[src/rtl/fifo_wr_arbiter.sv]
// Round-robin write arbiter: shares one fifo_sync write port between N_REQ
// valid/ready producers, holding each grant for bursts of up to MAX_BURST beats.
//   state    | meaning
//   ST_IDLE  | no grant held; arbitrate among valid producers
//   ST_BURST | grant_q owns the FIFO write port
module fifo_wr_arbiter #(
  parameter int DATA_WIDTH = 8,
  parameter int N_REQ      = 4,
  parameter int MAX_BURST  = 4
) (
  input  logic                          clk_i,
  input  logic                          resetn_i,
  input  logic [N_REQ-1:0]              req_valid,
  input  logic [N_REQ*DATA_WIDTH-1:0]   req_data,
  output logic [N_REQ-1:0]              req_ready,
  input  logic                          fifo_full,
  output logic                          fifo_w_en,
  output logic [DATA_WIDTH-1:0]         fifo_data_in,
  output logic [$clog2(N_REQ)-1:0]      grant_id,
  output logic                          busy
);

  localparam int GW = $clog2(N_REQ);
  localparam logic [0:0] ST_IDLE  = 1'b0;
  localparam logic [0:0] ST_BURST = 1'b1;
  localparam logic [7:0] CNT_LAST = 8'(MAX_BURST - 1);

  logic [0:0]      state_q, state_d;
  logic [GW-1:0]   grant_q, grant_d;
  logic [GW-1:0]   rr_last_q, rr_last_d;
  logic [7:0]      beat_cnt_q, beat_cnt_d;

  logic [GW:0]           pick;
  logic                  burst_end;
  logic [DATA_WIDTH-1:0] sel_data;

  // Returns {found, index}: first valid bit after base, wrapping, base itself last.
  function automatic logic [GW:0] rr_pick(input logic [N_REQ-1:0] valid,
                                          input logic [GW-1:0]    base);
    logic [GW:0] res;
    logic        found;
    int          idx;
    res   = '0;
    found = 1'b0;
    for (int i = 1; i <= N_REQ; i++) begin
      idx = int'(base) + i;
      if (idx >= N_REQ) idx = idx - N_REQ;
      if (!found && valid[idx]) begin
        found = 1'b1;
        res   = {1'b1, GW'(idx)};
      end
    end
    return res;
  endfunction

  always_comb begin
    sel_data = '0;
    for (int k = 0; k < N_REQ; k++) begin
      if (k == int'(grant_q)) sel_data = req_data[k*DATA_WIDTH +: DATA_WIDTH];
    end
  end

  always_comb begin
    state_d      = state_q;
    grant_d      = grant_q;
    rr_last_d    = rr_last_q;
    beat_cnt_d   = beat_cnt_q;
    req_ready    = '0;
    fifo_w_en    = 1'b0;
    fifo_data_in = '0;
    busy         = 1'b0;
    pick         = '0;
    burst_end    = 1'b0;
    case (state_q)
      ST_IDLE: begin
        pick = rr_pick(req_valid, rr_last_q);
        if (pick[GW]) begin
          state_d    = ST_BURST;
          grant_d    = pick[GW-1:0];
          rr_last_d  = pick[GW-1:0];
          beat_cnt_d = '0;
        end
      end
      ST_BURST: begin
        busy               = 1'b1;
        fifo_data_in       = sel_data;
        req_ready[grant_q] = ~fifo_full;
        fifo_w_en          = req_valid[grant_q] & ~fifo_full;
        if (fifo_w_en) beat_cnt_d = beat_cnt_q + 8'd1;
        // fifo_full alone never ends a burst; a dropped valid always does.
        burst_end = ~req_valid[grant_q] | (fifo_w_en & (beat_cnt_q == CNT_LAST));
        if (burst_end) begin
          pick       = rr_pick(req_valid, grant_q);
          beat_cnt_d = '0;
          if (pick[GW]) begin
            grant_d   = pick[GW-1:0];
            rr_last_d = pick[GW-1:0];
          end else begin
            state_d = ST_IDLE;
          end
        end
      end
      default: state_d = ST_IDLE;
    endcase
  end

  always_ff @(posedge clk_i or negedge resetn_i) begin
    if (!resetn_i) begin
      state_q    <= ST_IDLE;
      grant_q    <= '0;
      rr_last_q  <= GW'(N_REQ - 1);
      beat_cnt_q <= '0;
    end else begin
      state_q    <= state_d;
      grant_q    <= grant_d;
      rr_last_q  <= rr_last_d;
      beat_cnt_q <= beat_cnt_d;
    end
  end

  assign grant_id = grant_q;

endmodule
[config.mk]
export PLATFORM = asap7
export DESIGN_NAME = fifo_wr_arbiter
export DESIGN_NICKNAME = d
export VERILOG_FILES = /design/src/rtl/fifo_wr_arbiter.sv
export SDC_FILE = /design/constraint.sdc
export NUM_CORES = 1
export LEC_CHECK = 0
export BUFFER_PORTS_ARGS = -buffer_cell BUFx4_ASAP7_75t_R
export CORE_MARGIN = 2
export CORE_UTILIZATION = 53
export CORNER = BC
export DETAILED_ROUTE_END_ITERATION = 6
export PLACE_DENSITY = 0.87
export RECOVER_POWER = 25
export SLEW_MARGIN = 20
export SYNTH_ARGS = -nofsm -noshare
export SYNTH_HDL_FRONTEND = slang
export SYNTH_SLANG_ARGS = --single-unit
[constraint.sdc]
# times in ps, capacitances in fF
create_clock -name clk_i -period 280 [get_ports clk_i]
set_clock_uncertainty 20 [all_clocks]
set_input_delay 56 -clock clk_i [delete_from_list [all_inputs] [get_ports clk_i]]
set_output_delay 56 -clock clk_i [all_outputs]
set_load 1 [all_outputs]
==> Word level (Yosys, flattened, before mapping) <==
Index checks and enable logic that the tools add are counted.
{ "op_classes": {"muxes": 94, "n_bitwise": 7, "eq_ne": 8, "add_sub_neg": 17, "n_reduce_logical": 16, "n_div": 0, "shifts": 0, "n_mul": 0, "n_lt_le_gt_ge": 18} }
{ "ops": {"columns": ["op", "count"], "rows": [
  ["2-to-1 mux 32 bit", 20],
  ["less-than comparator 32 x 4 -> 1 bit, second input constant", 8],
  ["2-to-1 mux 8 bit", 8],
  ["2-to-1 mux 1 bit", 38],
  ["2-to-1 mux 3 bit", 11],
  ["subtractor 3 x 3 -> 4 bit, second input constant", 6],
  ["binary-select mux 1 bit (select 2 bit)", 9],
  ["greater-or-equal comparator 3 bit, second input constant", 6],
  ["case mux 8 bit (2 select lines)", 1],
  ["adder 2 x 2 -> 3 bit, second input constant", 4],
  ["subtractor 4 x 3 -> 5 bit, second input constant", 2],
  ["adder 2 x 3 -> 4 bit, second input constant", 2],
  ["adder 8 x 1 -> 8 bit, second input constant", 1],
  ["== test 8 x 2 -> 1 bit, second input constant", 1],
  ["greater-or-equal comparator 4 x 3 -> 1 bit, second input constant", 2],
  ["logical AND 1 bit", 7],
  ["adder 2 x 1 -> 3 bit, second input constant", 2],
  ["zero test 1 bit", 6],
  ["2-to-1 mux 2 bit", 3],
  ["inequality test 2 x 1 -> 1 bit, second input constant", 3],
  ["bitwise AND 4 bit", 1],
  ["== test 2 bit, first input constant", 2],
  ["2-to-1 mux 4 bit", 1],
  ["case mux 2 bit (2 select lines)", 1],
  ["other kinds (12)", 15]
]} }
{ "totals": {"regBits": 13, "latch_bits": 0, "wordCells": 164, "ramBits": 0, "mem_count": 0, "output_inout_bits": 16, "rom_bits": 0} }

==> Longest topological paths before layout <==
Gate-level depths: netlist of the first run.
{ "logic_depth": {"word_depth": 31, "depth_mapped": 8, "ltp_nobuf": 5} }

==> Least setup slack after synthesis of the first run <==
Ideal clock, no wire load.
{ "synth_timing": {"path_kind": "input to output", "startpoint": "input req_valid[1]", "endpoint": "output fifo_w_en", "cell_stages": 7, "path_buffers": 3, "t_arrival_ps": 165.1, "setup_slack_ps": 38.9, "cell_sequence": "BUFx4f -> AND2x4 -> AO21x1 -> AO22x2 -> BUFx6f -> BUFx6f -> AND2x2"} }
{ "synth_between": {"elab_chain_cells": 4} }
{ "synth_rtl": {"columns": ["item", "line", "rtl"], "rows": [
  ["from (decl)", "13", "input logic [N_REQ-1:0] req_valid,"],
  ["binary-select mux 1 bit (select 2 bit)", "88", "fifo_w_en = req_valid[grant_q] & ~fifo_full;"],
  ["2-to-1 mux 1 bit (implied by the code)", "88", null],
  ["bitwise AND 1 bit", "88", null],
  ["2-to-1 mux 1 bit", "74", "case (state_q)"],
  ["to (decl)", "17", "output logic fifo_w_en,"]
]} }
No other way between the ends. The select of a mux whose other input is x is not followed.

==> Worst setup path after layout of the first run <==
{ "layout_timing": {"startpoint": "register grant_q[1] (netlist: grant_id[1])", "endpoint": "output fifo_data_in[6]"} }
{ "layout_between": {"elab_chain_cells": 6, "word_cells_on_any_way": 9, "cone_classes": "3 x eq/ne; 5 x mux; 1 x reduce/logical"} }
{ "layout_rtl": {"columns": ["item", "line", "rtl"], "rows": [
  ["from (decl)", "29", "logic [GW-1:0] grant_q, grant_d;"],
  ["from (signal assigned)", "115", "grant_q <= grant_d;"],
  ["zero test 2 bit", "59", "if (k == int'(grant_q)) sel_data = req_data[k*DATA_WIDTH +: DATA_WIDTH];"],
  ["2-to-1 mux 8 bit (3 in a row)", "59", null],
  ["2-to-1 mux 8 bit *", "59", null],
  ["2-to-1 mux 8 bit *", "74", null],
  ["to (decl)", "18", "output logic [DATA_WIDTH-1:0] fifo_data_in,"]
]} }
Every way passes the cells marked *; elsewhere a longest branch is shown, timed or not.

==> flow_summary.json, run 1 <==
{
  "run_status": "finished clean",
  "arrival_time_reported_for_the_critical_path_endpoint_ps": 200,
  "static-leakage-power_nw": 17.7,
  "clk_pin_slew_worst_paths_ps": 19,
  "count_of_input_and_output_buffers": 54,
  "clock_tree_buffer_depth": 2,
  "timing.critical_path.to_type": "output port",
  "drtAntennaViolNets": 0,
  "layout-drive-gt1-share_pct": 48.3,
  "die_area_um2": 110,
  "syn-instance-count": 200,
  "route.vias.total": 2124,
  "timing.final.crit_share_pct": 98.4,
  "pin_count_of_the_biggest_net_entering_global_routing": 25,
  "synth_area_leaders": "DFFASRHQNx1_ASAP7_75t_R 22%, AND2x2_ASAP7_75t_R 11%, AO21x1_ASAP7_75t_R 9.8%, OA211x2_ASAP7_75t_R 5.7%, AND3x1_ASAP7_75t_R 4.3%",
  "gr-usage-all-layers_pct": 6.17,
  "rows": 23,
  "clockRootBuffer": "BUFx2_ASAP7_75t_R",
  "fp.dieW_um": 10.5,
  "drt-initial-drc-count": 51,
  "fmax_mhz": 3630,
  "post-layout-total-power_mw": 0.652,
  "clock_latency_ps": 32,
  "drv_cap": 0,
  "area_delta_synth_final_pct": 30.4,
  "worst-setup-path-type": "flop to output port",
  "max_slew_margin_pct": 78.0,
  "synth_warnings": 1,
  "post_layout_net_count": 299,
  "globalRoute.totalOverflow": 0,
  "drt_wl_total_um": 579,
  "m3_length_um": 237,
  "clock_sink_count": 13,
  "initial_core_util_pct": 56.2,
  "synth-seq-area-share_pct": 22.0,
  "design.portCount": 55,
  "syn_avg_cell_area_um2": 0.112,
  "drt-wirelength-per-cell_um": 1.90,
  "worst_path_largest_cell_delay_ps": 52,
  "dpl-instance-area_um2": 28.6,
  "startpoint_type": "flop",
  "synth_common_cells": "27 x AND2x2_ASAP7_75t_R, 25 x AO21x1_ASAP7_75t_R, 21 x INVx1_ASAP7_75t_R",
  "yosysTopAreaCellShare_pct": 22.0,
  "min-delay-path-class": "primary input to async pin",
  "async_flop_share_pct": 100,
  "detailroute.wirelength.m4_um": 76,
  "ir_worst_vdd_mv": 7.78,
  "cts_tree": "done",
  "ant_cells": 0,
  "first_pass_iters": 3,
  "cp_data_required_time_ps": 204,
  "power-per-cell-area_nw_per_um2": 22300,
  "yosysUniqueCellTypes": 34,
  "post-route-min-period_ps": 276,
  "finalHoldViolations": 0,
  "critPathMaxFanout": 24,
  "htreeDepth": 1,
  "final_estimated_routing_congestion_in_global_placement": 0.563,
  "synthDominantAreaCellType": "DFFASRHQNx1_ASAP7_75t_R",
  "die_h_um": 10.5,
  "synthFlopType": "DFFASRHQNx1_ASAP7_75t_R",
  "setup_viol_count_final": 0,
  "cts_inserted_buffers": 3,
  "synth.cell_area_um2": 22.4,
  "slew_viol_final": 0,
  "synth.most_common_cell": "AND2x2_ASAP7_75t_R",
  "cell_with_the_biggest_individual_delay_on_the_critical_path": "DFFASRHQNx1_ASAP7_75t_R",
  "grt_pass1_vias": 1814,
  "postLayoutCellArea_um2": 29.2,
  "ys_ff_latch": 13,
  "first_pass_grt_wire_length_um": 904,
  "max_slew.worst_pin.slew_ps": 70.3,
  "final.fill_count": 229,
  "drt_drc_violations_left": 0,
  "dp.final_hpwl_um": 450,
  "ff2ff_setup_slack_ps": 43,
  "crit_chain": "INVx2 > AO21x1 > OR2x2 > OA211x2 > BUFx4",
  "drt-vias-per-instance": 6.96,
  "wl_m2_um": 248,
  "placeableCoreArea_um2": 39.9,
  "grt_setup_unrepaired": "true"
}
==> cell type report <==
class | instances | area [um^2] | share of cell area (%)
Inverter | 23 | 1.06 | 3.64
Timing Repair Buffer | 61 | 6.15 | 21.0
Clock buffer | 4 | 0.452 | 1.55
Sequential cell | 13 | 4.93 | 16.9
Multi-Input combinational cell | 145 | 14.7 | 50.4
Tap cell | 46 | 1.34 | 4.59
Tie cell | 13 | 0.569 | 1.95
==> state kept, by name, summed over array words and instances, names as in the netlist <==
register	cells
grant_id	2
state_q	1
beat_cnt_q	8
rr_last_q	2
==> stage by stage <==
step	setup slack (ps)	hold slack [ps]	utilization, %	instances	TNS (ps)
after detailed placement	35.5	30.9	71.6	299	0
after floorplan	38.9	10.2	-	212	0
after global routing	-1.21	4.79	73.3	305	-4.10
after CTS	0.240	2.99	72.8	303	0
final	4.43	4.83	73.3	305	0
after global placement	35.7	30.4	71.6	299	0
==> report_power, final <==
part | internal, mW | leakage [nW] | switching (mW)
Clock | 0.0384 | 0.359 | 0.0250
Combinational | 0.288 | 15.9 | 0.190
Sequential | 0.0789 | 1.40 | 0.0321
==> layer usage <==
| layer | vias up | share of wire, % | global-route usage, % |
|---|---|---|---|
| M1 | 826 | - | - |
| M2 | 1109 | 43 | 16.4 |
| M3 | 167 | 41 | 10.1 |
| M4 | 22 | 13 | 2.08 |
| M5 | 0 | 3.1 | 1.46 |
| M6 | 0 | 0 | 0 |
| M7 | - | 0 | 0 |
==> cell usage in the layout (no fill, tap or decap), types with 2 or more instances in the layout <==
master / n
BUFx4_ASAP7_75t_R: 53
AND2x2_ASAP7_75t_R: 27
AO21x1_ASAP7_75t_R: 25
INVx1_ASAP7_75t_R: 20
DFFASRHQNx1_ASAP7_75t_R: 13
TIEHIx1_ASAP7_75t_R: 13
OA211x2_ASAP7_75t_R: 11
AND3x1_ASAP7_75t_R: 11
OR2x2_ASAP7_75t_R: 10
AO32x1_ASAP7_75t_R: 8
NOR2x1_ASAP7_75t_R: 7
OR4x1_ASAP7_75t_R: 6
AND4x1_ASAP7_75t_R: 6
AO22x1_ASAP7_75t_R: 6
BUFx3_ASAP7_75t_R: 6
OR3x1_ASAP7_75t_R: 5
NAND2x1_ASAP7_75t_R: 4
BUFx2_ASAP7_75t_R: 4
AND5x1_ASAP7_75t_R: 3
INVx2_ASAP7_75t_R: 2
OA22x2_ASAP7_75t_R: 2
OR5x1_ASAP7_75t_R: 2
AOI221x1_ASAP7_75t_R: 2
OA21x2_ASAP7_75t_R: 2
==> path summary, 6_finish.rpt <==
path / start / endpoint / cells after the start
setup / recovery: grant_id[1] / fifo_data_in[6] / 5
hold / removal: resetn_i / beat_cnt_q[1] / 1
setup reg to reg: grant_id[1] / beat_cnt_q[6] / 6
hold reg to reg: beat_cnt_q[7] / beat_cnt_q[7] / 2
max in group asynchronous: resetn_i / rr_last_q[1] / 1
min in group clk_i: beat_cnt_q[7] / beat_cnt_q[7] / 2
==> critical path: cells and delay by family, from the launching register on <==
kind / cells / cell delay [ps]
buffers and inverters: 2 / 49
AO/OA/AOI/OAI: 2 / 49
flip-flops: 1 / 52
AND/OR/NAND/NOR: 1 / 16
==> cell families after synthesis <==
| logic type | count (synthesis) | synth area share, % |
|---|---|---|
| DFF | 13 | 22.0 |
| AOI/OAI and AO/OA | 63 | 32.0 |
| buffers and inverters | 41 | 12.2 |
| and+or+nand+nor | 82 | 33.7 |
| other | 1 | 0.195 |
==> repair_timing <==
action / CTS / global route
hold buffers: 0 / 0
resized for setup: 2 / 1
setup buffers: 0 / 2
pin swaps: 0 / 0
endpoints found under the setup margin: 8 / 8
Power figures use the tool's default switching activity.
==> run 2: changes to the inputs <==
--- a/config.mk
+++ b/config.mk
@@ -7,10 +7,10 @@
 export LEC_CHECK = 0
 export BUFFER_PORTS_ARGS = -buffer_cell BUFx4_ASAP7_75t_R
 export CORE_MARGIN = 2
-export CORE_UTILIZATION = 53
+export CORE_UTILIZATION = 48
 export CORNER = BC
 export DETAILED_ROUTE_END_ITERATION = 6
-export PLACE_DENSITY = 0.87
+export PLACE_DENSITY = 0.83
 export RECOVER_POWER = 25
 export SLEW_MARGIN = 20
 export SYNTH_ARGS = -nofsm -noshare
==> constraint.sdc (replaced) <==
# times in ps, capacitances in fF
create_clock -name clk_i -period 250 [get_ports clk_i]
set_clock_uncertainty 20 [all_clocks]
set_input_delay 50 -clock clk_i [delete_from_list [all_inputs] [get_ports clk_i]]
set_output_delay 50 -clock clk_i [all_outputs]
set_load 1 [all_outputs]
==> run 2 against run 1 <==
Against the previous run:
- the run now ends with setup timing unresolved
- die area grew 6.4%
- routed wire length grew 5.4%
- global-route usage shrank 0.12 points
- first-iteration DRC count grew 120%
- setup slack lost 22 ps
- sequential power is essentially flat
- clock power shrank 26%
- combinational power grew 40%
- via count grew 1.7%
- largest cell class unchanged
- highest routed layer unchanged
==> flow_summary.json, run 2 (synthesized netlist as in run 1, its figures left out) <==
{
  "first_pass_iters": 2,
  "drt_wl_total_um": 610,
  "drtAntennaViolNets": 0,
  "power-per-cell-area_nw_per_um2": 26400,
  "grt_pass1_vias": 1875,
  "route.vias.total": 2160,
  "cts_tree": "done",
  "arrival_time_reported_for_the_critical_path_endpoint_ps": 197,
  "sw_frac_of_total_pct": 36.9,
  "max_slew.worst_pin.slew_ps": 69.0,
  "min-delay-path-class": "primary input to async pin",
  "postLayoutCellArea_um2": 31.4,
  "violations": "setup timing",
  "clk_pin_slew_worst_paths_ps": 18,
  "clock_latency_ps": 31,
  "area_delta_synth_final_pct": 39.9,
  "clock_sink_count": 13,
  "clock_tree_buffer_depth": 2,
  "layout.cells.most_common": "BUFx4_ASAP7_75t_R",
  "slew_viol_final": 0,
  "drv_cap": 0,
  "setup_viol_count_final": 9,
  "timing.final.ws_setup_ps": -17.2,
  "rows": 24,
  "htreeDepth": 1,
  "dp.final_hpwl_um": 470,
  "startpoint_type": "flop",
  "static-leakage-power_nw": 20.0,
  "max_slew_margin_pct": 78.5,
  "drt_drc_violations_left": 0,
  "p_seq_share_pct": 13.6,
  "worst-setup-path-type": "flop to output port",
  "finalSetupTns_ps": -146,
  "fp.dieW_um": 10.8,
  "design.portCount": 55,
  "timing.final.crit_share_pct": 107,
  "largest_register_ffs": 8,
  "drt-wirelength-per-cell_um": 1.91,
  "run_status": "finished with violations",
  "ant_cells": 0,
  "die_area_um2": 117,
  "layout.cells.most_common_list": "45 x BUFx4_ASAP7_75t_R, 25 x AO21x1_ASAP7_75t_R, 21 x INVx1_ASAP7_75t_R",
  "pin_count_of_the_biggest_net_entering_global_routing": 25,
  "die_h_um": 10.8,
  "cts_inserted_buffers": 3,
  "dpl-instance-area_um2": 29.1,
  "cp_data_required_time_ps": 180,
  "worstPathBufferInverterCount": 3,
  "final.fill_count": 242,
  "drt-initial-drc-count": 110,
  "finalHoldViolations": 0,
  "crit_chain": "BUFx3 > BUFx6f > AND2x4 > AO21x1 > OR2x2 > OA211x2 > BUFx6f",
  "post_layout_net_count": 312,
  "largest_register": "beat_cnt_q",
  "grt_setup_unrepaired": "true",
  "drt-vias-per-instance": 6.75,
  "initial_core_util_pct": 51.3,
  "placeableCoreArea_um2": 43.7,
  "cp_top_family": "flip-flops",
  "power.internal_mw": 0.523,
  "worst_path_largest_cell_delay_ps": 48,
  "layout-drive-gt1-share_pct": 50.4,
  "ir_worst_vdd_mv": 6.41,
  "timing.critical_path.mode_cell": "BUFx6f_ASAP7_75t_R",
  "power.clock.fraction_pct": 5.7,
  "first_pass_grt_wire_length_um": 954,
  "critPathMaxFanout": 5,
  "post-route-min-period_ps": 267,
  "final_estimated_routing_congestion_in_global_placement": 0.574,
  "power.net_switching_mw": 0.306,
  "power_frac_comb_pct": 80.7,
  "count_of_input_and_output_buffers": 54,
  "cell_with_the_biggest_individual_delay_on_the_critical_path": "DFFASRHQNx1_ASAP7_75t_R",
  "clockRootBuffer": "BUFx2_ASAP7_75t_R",
  "gr-usage-all-layers_pct": 6.05,
  "fmax_mhz": 3740,
  "globalRoute.totalOverflow": 0,
  "timing.critical_path.to_type": "output port"
}
-- run 2: cell count changes in the layout (fill, tap and decap cells not counted), sizes merged --
cell,previous run,this run
BUF,65,78
-- run 2: cell type report --
cell class | count | area (um^2) | share of cell area (%)
Multi-Input combinational cell | 145 | 15.1 | 48.3
Inverter | 23 | 1.06 | 3.39
Clock buffer | 4 | 0.292 | 0.930
Timing Repair Buffer | 74 | 7.98 | 25.4
Tap cell | 48 | 1.40 | 4.46
Tie cell | 13 | 0.569 | 1.81
Sequential cell | 13 | 4.93 | 15.7
-- run 2: power groups by stage --
stage	clock (mW)	sequential, mW	combinational [mW]
4_1_cts	0.0479	0.118	0.643
3_5_place_dp	0	0.121	0.550
5_1_grt	0.0503	0.115	0.693
6_report	0.0470	0.113	0.669
2_1_floorplan	0	0.110	0.426
3_3_place_gp	0	0.121	0.547
-- run 2: timing repair --
| action | in CTS | in global routing |
|---|---|---|
| hold buffers | 1 | 0 |
| pin swaps | 7 | 9 |
| setup endpoints to repair | 9 | 11 |
| resized for setup | 25 | 4 |
| setup buffers | 8 | 1 |
| endpoints found under the hold margin | 11 | 0 |
-- run 2: worst register-to-register path: stages, from the launching register on --
cell and delay (ps):
DFFASRHQNx1_ASAP7_75t_R 48, BUFx3_ASAP7_75t_R 20, INVx3_ASAP7_75t_R 19, AO21x1_ASAP7_75t_R 22, AO22x2_ASAP7_75t_R 18, BUFx3_ASAP7_75t_R 23
AO32x1_ASAP7_75t_R 30, AO221x2_ASAP7_75t_R 25
-- run 2: path summary, 6_finish.rpt --
check                                        to  depth (start not counted)  slack, ps     startpoint
worst max-delay path            fifo_data_in[0]                          7        -17    grant_id[1]
worst min register to register    beat_cnt_q[7]                          2         31  beat_cnt_q[7]
worst max register to register    beat_cnt_q[6]                          7         14    grant_id[1]
max in group asynchronous          rr_last_q[1]                          2        171       resetn_i
worst min-delay path              beat_cnt_q[6]                          2         12       resetn_i
min in group clk_i                beat_cnt_q[7]                          2         31  beat_cnt_q[7]
-- run 2: per-stage QoR --
step	worst slack, ps	hold slack, ps	std cells	total power [mW]	util [%]
5_1_grt	-21.7	11.6	320	0.858	71.7
4_1_cts	-15.2	9.62	319	0.809	70.8
2_1_floorplan	20.9	4.21	212	0.536	-
3_3_place_gp	16.6	30.3	306	0.668	66.6
3_5_place_dp	15.3	30.9	306	0.672	66.6
6_report	-17.2	11.8	320	0.829	71.7
-- run 2: layer usage --
metal | track usage (%) | wire length (um)
M7 | 0 | 0
M2 | 14.8 | 239
M4 | 2.22 | 79
M6 | 0 | 0
M3 | 11.1 | 275
M5 | 1.16 | 16
==> run 3: changes to the inputs <==
--- a/config.mk
+++ b/config.mk
@@ -6,13 +6,14 @@
 export NUM_CORES = 1
 export LEC_CHECK = 0
 export BUFFER_PORTS_ARGS = -buffer_cell BUFx4_ASAP7_75t_R
+export CORE_ASPECT_RATIO = 1.2
 export CORE_MARGIN = 2
 export CORE_UTILIZATION = 48
 export CORNER = BC
 export DETAILED_ROUTE_END_ITERATION = 6
 export PLACE_DENSITY = 0.83
 export RECOVER_POWER = 25
-export SLEW_MARGIN = 20
+export SLEW_MARGIN = 15
 export SYNTH_ARGS = -nofsm -noshare
 export SYNTH_HDL_FRONTEND = slang
 export SYNTH_SLANG_ARGS = --single-unit
==> run 3 against run 2 <==
Against the previous run:
- the run still ends with setup timing unresolved
- setup slack lost 2.4 ps
- combinational power decreased by 2%
- clock power up 2%
- fmax fell by 0.88%
- sequential share of layout area unchanged
- final cell count increased by 1.6%
- sequential power barely moved
- register-to-register slack worse by 4 ps
- via count is 2.4% higher
- critical path type unchanged
- largest power group unchanged
==> flow_summary.json, run 3 (synthesized netlist as in run 1, its figures left out) <==
{
  "finalSetupTns_ps": -121,
  "r2r-end": "beat_cnt_q[6]",
  "drtAntennaViolNets": 0,
  "power-per-cell-area_nw_per_um2": 26100,
  "place_ws_ps": 15.6,
  "grt_pass1_vias": 1993,
  "timing.critical_path.to_type": "output port",
  "worst-setup-path-type": "flop to output port",
  "global_route.usage.m4_pct": 1.60,
  "layout.cells.most_common_list": "44 x BUFx4_ASAP7_75t_R, 25 x AO21x1_ASAP7_75t_R, 22 x AND2x2_ASAP7_75t_R",
  "area_delta_synth_final_pct": 39.9,
  "gr-usage-all-layers_pct": 6.34,
  "first_pass_grt_wire_length_um": 998,
  "slew_viol_final": 0,
  "reg2reg_from": "grant_id[1]",
  "htreeDepth": 1,
  "largest_register": "beat_cnt_q",
  "layoutNonFillerInstCount": 325,
  "cp_data_required_time_ps": 180,
  "drt_drc_violations_left": 0,
  "drt-vias-per-instance": 6.81,
  "clockRootBuffer": "BUFx2_ASAP7_75t_R",
  "finalHoldViolations": 0,
  "grt_setup_unrepaired": "true",
  "max_slew.worst_pin.slew_ps": 75.6,
  "placeableCoreArea_um2": 44.9,
  "route.vias.total": 2212,
  "layout-drive-gt1-share_pct": 50.2,
  "die_area_um2": 118,
  "pin_count_of_the_biggest_net_entering_global_routing": 19,
  "clock_tree_buffer_depth": 2,
  "rows": 27,
  "post-route-util_pct": 69.9,
  "clk_pin_slew_worst_paths_ps": 18,
  "cts_inserted_buffers": 3,
  "groute.layer.m3.usage_pct": 13.4,
  "layout.cells.most_common": "BUFx4_ASAP7_75t_R",
  "layer_with_the_highest_usage": "M2",
  "count_of_input_and_output_buffers": 54,
  "initial_core_util_pct": 50.0,
  "dp.final_hpwl_um": 473,
  "m2_track_demand_over_resource_in_global_routing_pct": 13.6,
  "place_inst": 311,
  "max_slew_margin_pct": 76.4,
  "timing.final.crit_share_pct": 108,
  "cts_tree": "done",
  "first_pass_iters": 4,
  "post_layout_net_count": 311,
  "run_status": "finished with violations",
  "globalRoute.totalOverflow": 0,
  "hold-worst-slack_ps": 11.3,
  "fp.dieW_um": 10.2,
  "design.portCount": 55,
  "ir_worst_vdd_mv": 5.70,
  "drt-initial-drc-count": 85,
  "post-route-min-period_ps": 270,
  "startpoint_type": "flop",
  "fmax_mhz": 3710,
  "ant_cells": 0,
  "critPathMaxFanout": 5,
  "min-delay-path-class": "primary input to async pin",
  "violations": "setup timing",
  "arrival_time_reported_for_the_critical_path_endpoint_ps": 200,
  "largest_register_ffs": 8,
  "setup_viol_count_final": 9,
  "final_estimated_routing_congestion_in_global_placement": 0.554,
  "clock_sink_count": 13,
  "die_h_um": 11.5,
  "timing.final.ws_setup_ps": -19.6,
  "drt-wirelength-per-cell_um": 1.95,
  "clock_latency_ps": 31,
  "drv_cap": 0,
  "ff2ff_setup_slack_ps": 10,
  "drt_wl_total_um": 635,
  "worstRegToRegCells": 8,
  "static-leakage-power_nw": 19.9
}
-- run 3: cell types whose count changed in the layout (fill, tap and decap cells not counted), sizes merged --
cell / before / now
INV: 23 / 24
BUF: 78 / 76
-- run 3: worst max-delay path by stage --
stage                       from              end
global placement     grant_id[1]  fifo_data_in[2]
CTS                  grant_id[1]  fifo_data_in[7]
floorplan           req_valid[1]        fifo_w_en
global route         grant_id[1]  fifo_data_in[2]
finish               grant_id[1]  fifo_data_in[2]
detailed placement   grant_id[1]  fifo_data_in[7]
-- run 3: timing repair --
item / in CTS / in global routing
hold endpoints to repair: 6 / 0
pin swaps: 6 / 2
hold buffers: 1 / 0
resized for setup: 32 / 0
setup buffers: 7 / 1
gates cloned: 1 / 0
endpoints found under the setup margin: 9 / 10
-- run 3: power by group --
group | leakage, nW | total, mW | internal (mW) | switching (mW)
Clock | 0.174 | 0.0479 | 0.0213 | 0.0266
Sequential | 1.40 | 0.115 | 0.0884 | 0.0263
Combinational | 18.3 | 0.657 | 0.399 | 0.257
-- run 3: worst max-delay path, stage by stage, from the launching register on --
cell	delay (ps)
DFFASRHQNx1_ASAP7_75t_R	52
BUFx6f_ASAP7_75t_R	19
BUFx6f_ASAP7_75t_R	13
AND2x2_ASAP7_75t_R	15
AO21x1_ASAP7_75t_R	15
OR2x2_ASAP7_75t_R	16
OA211x2_ASAP7_75t_R	26
BUFx6f_ASAP7_75t_R	13
-- run 3: final cells by class --
class,count,area [um^2]
Inverter,23,1.11
Timing Repair inverter,1,0.0875
Multi-Input combinational cell,145,15.0
Fill cell,248,13.5
Timing Repair Buffer,72,7.79
Tie cell,13,0.569
Tap cell,54,1.57
Clock buffer,4,0.292
Sequential cell,13,4.93
-- run 3: per-stage QoR --
stage               power (mW)  area (um^2)
floorplan                0.536         22.9
global placement         0.656         29.1
detailed placement       0.660         29.1
CTS                      0.816         31.3
global route             0.847         31.4
finish                   0.819         31.4
-- run 3: per-layer routing --
layer / wire [um] / share of wire (%)
M2: 229 / 36
M3: 317 / 50
M4: 65 / 10
M5: 23 / 3.6
M6: 0 / 0
M7: 0 / 0
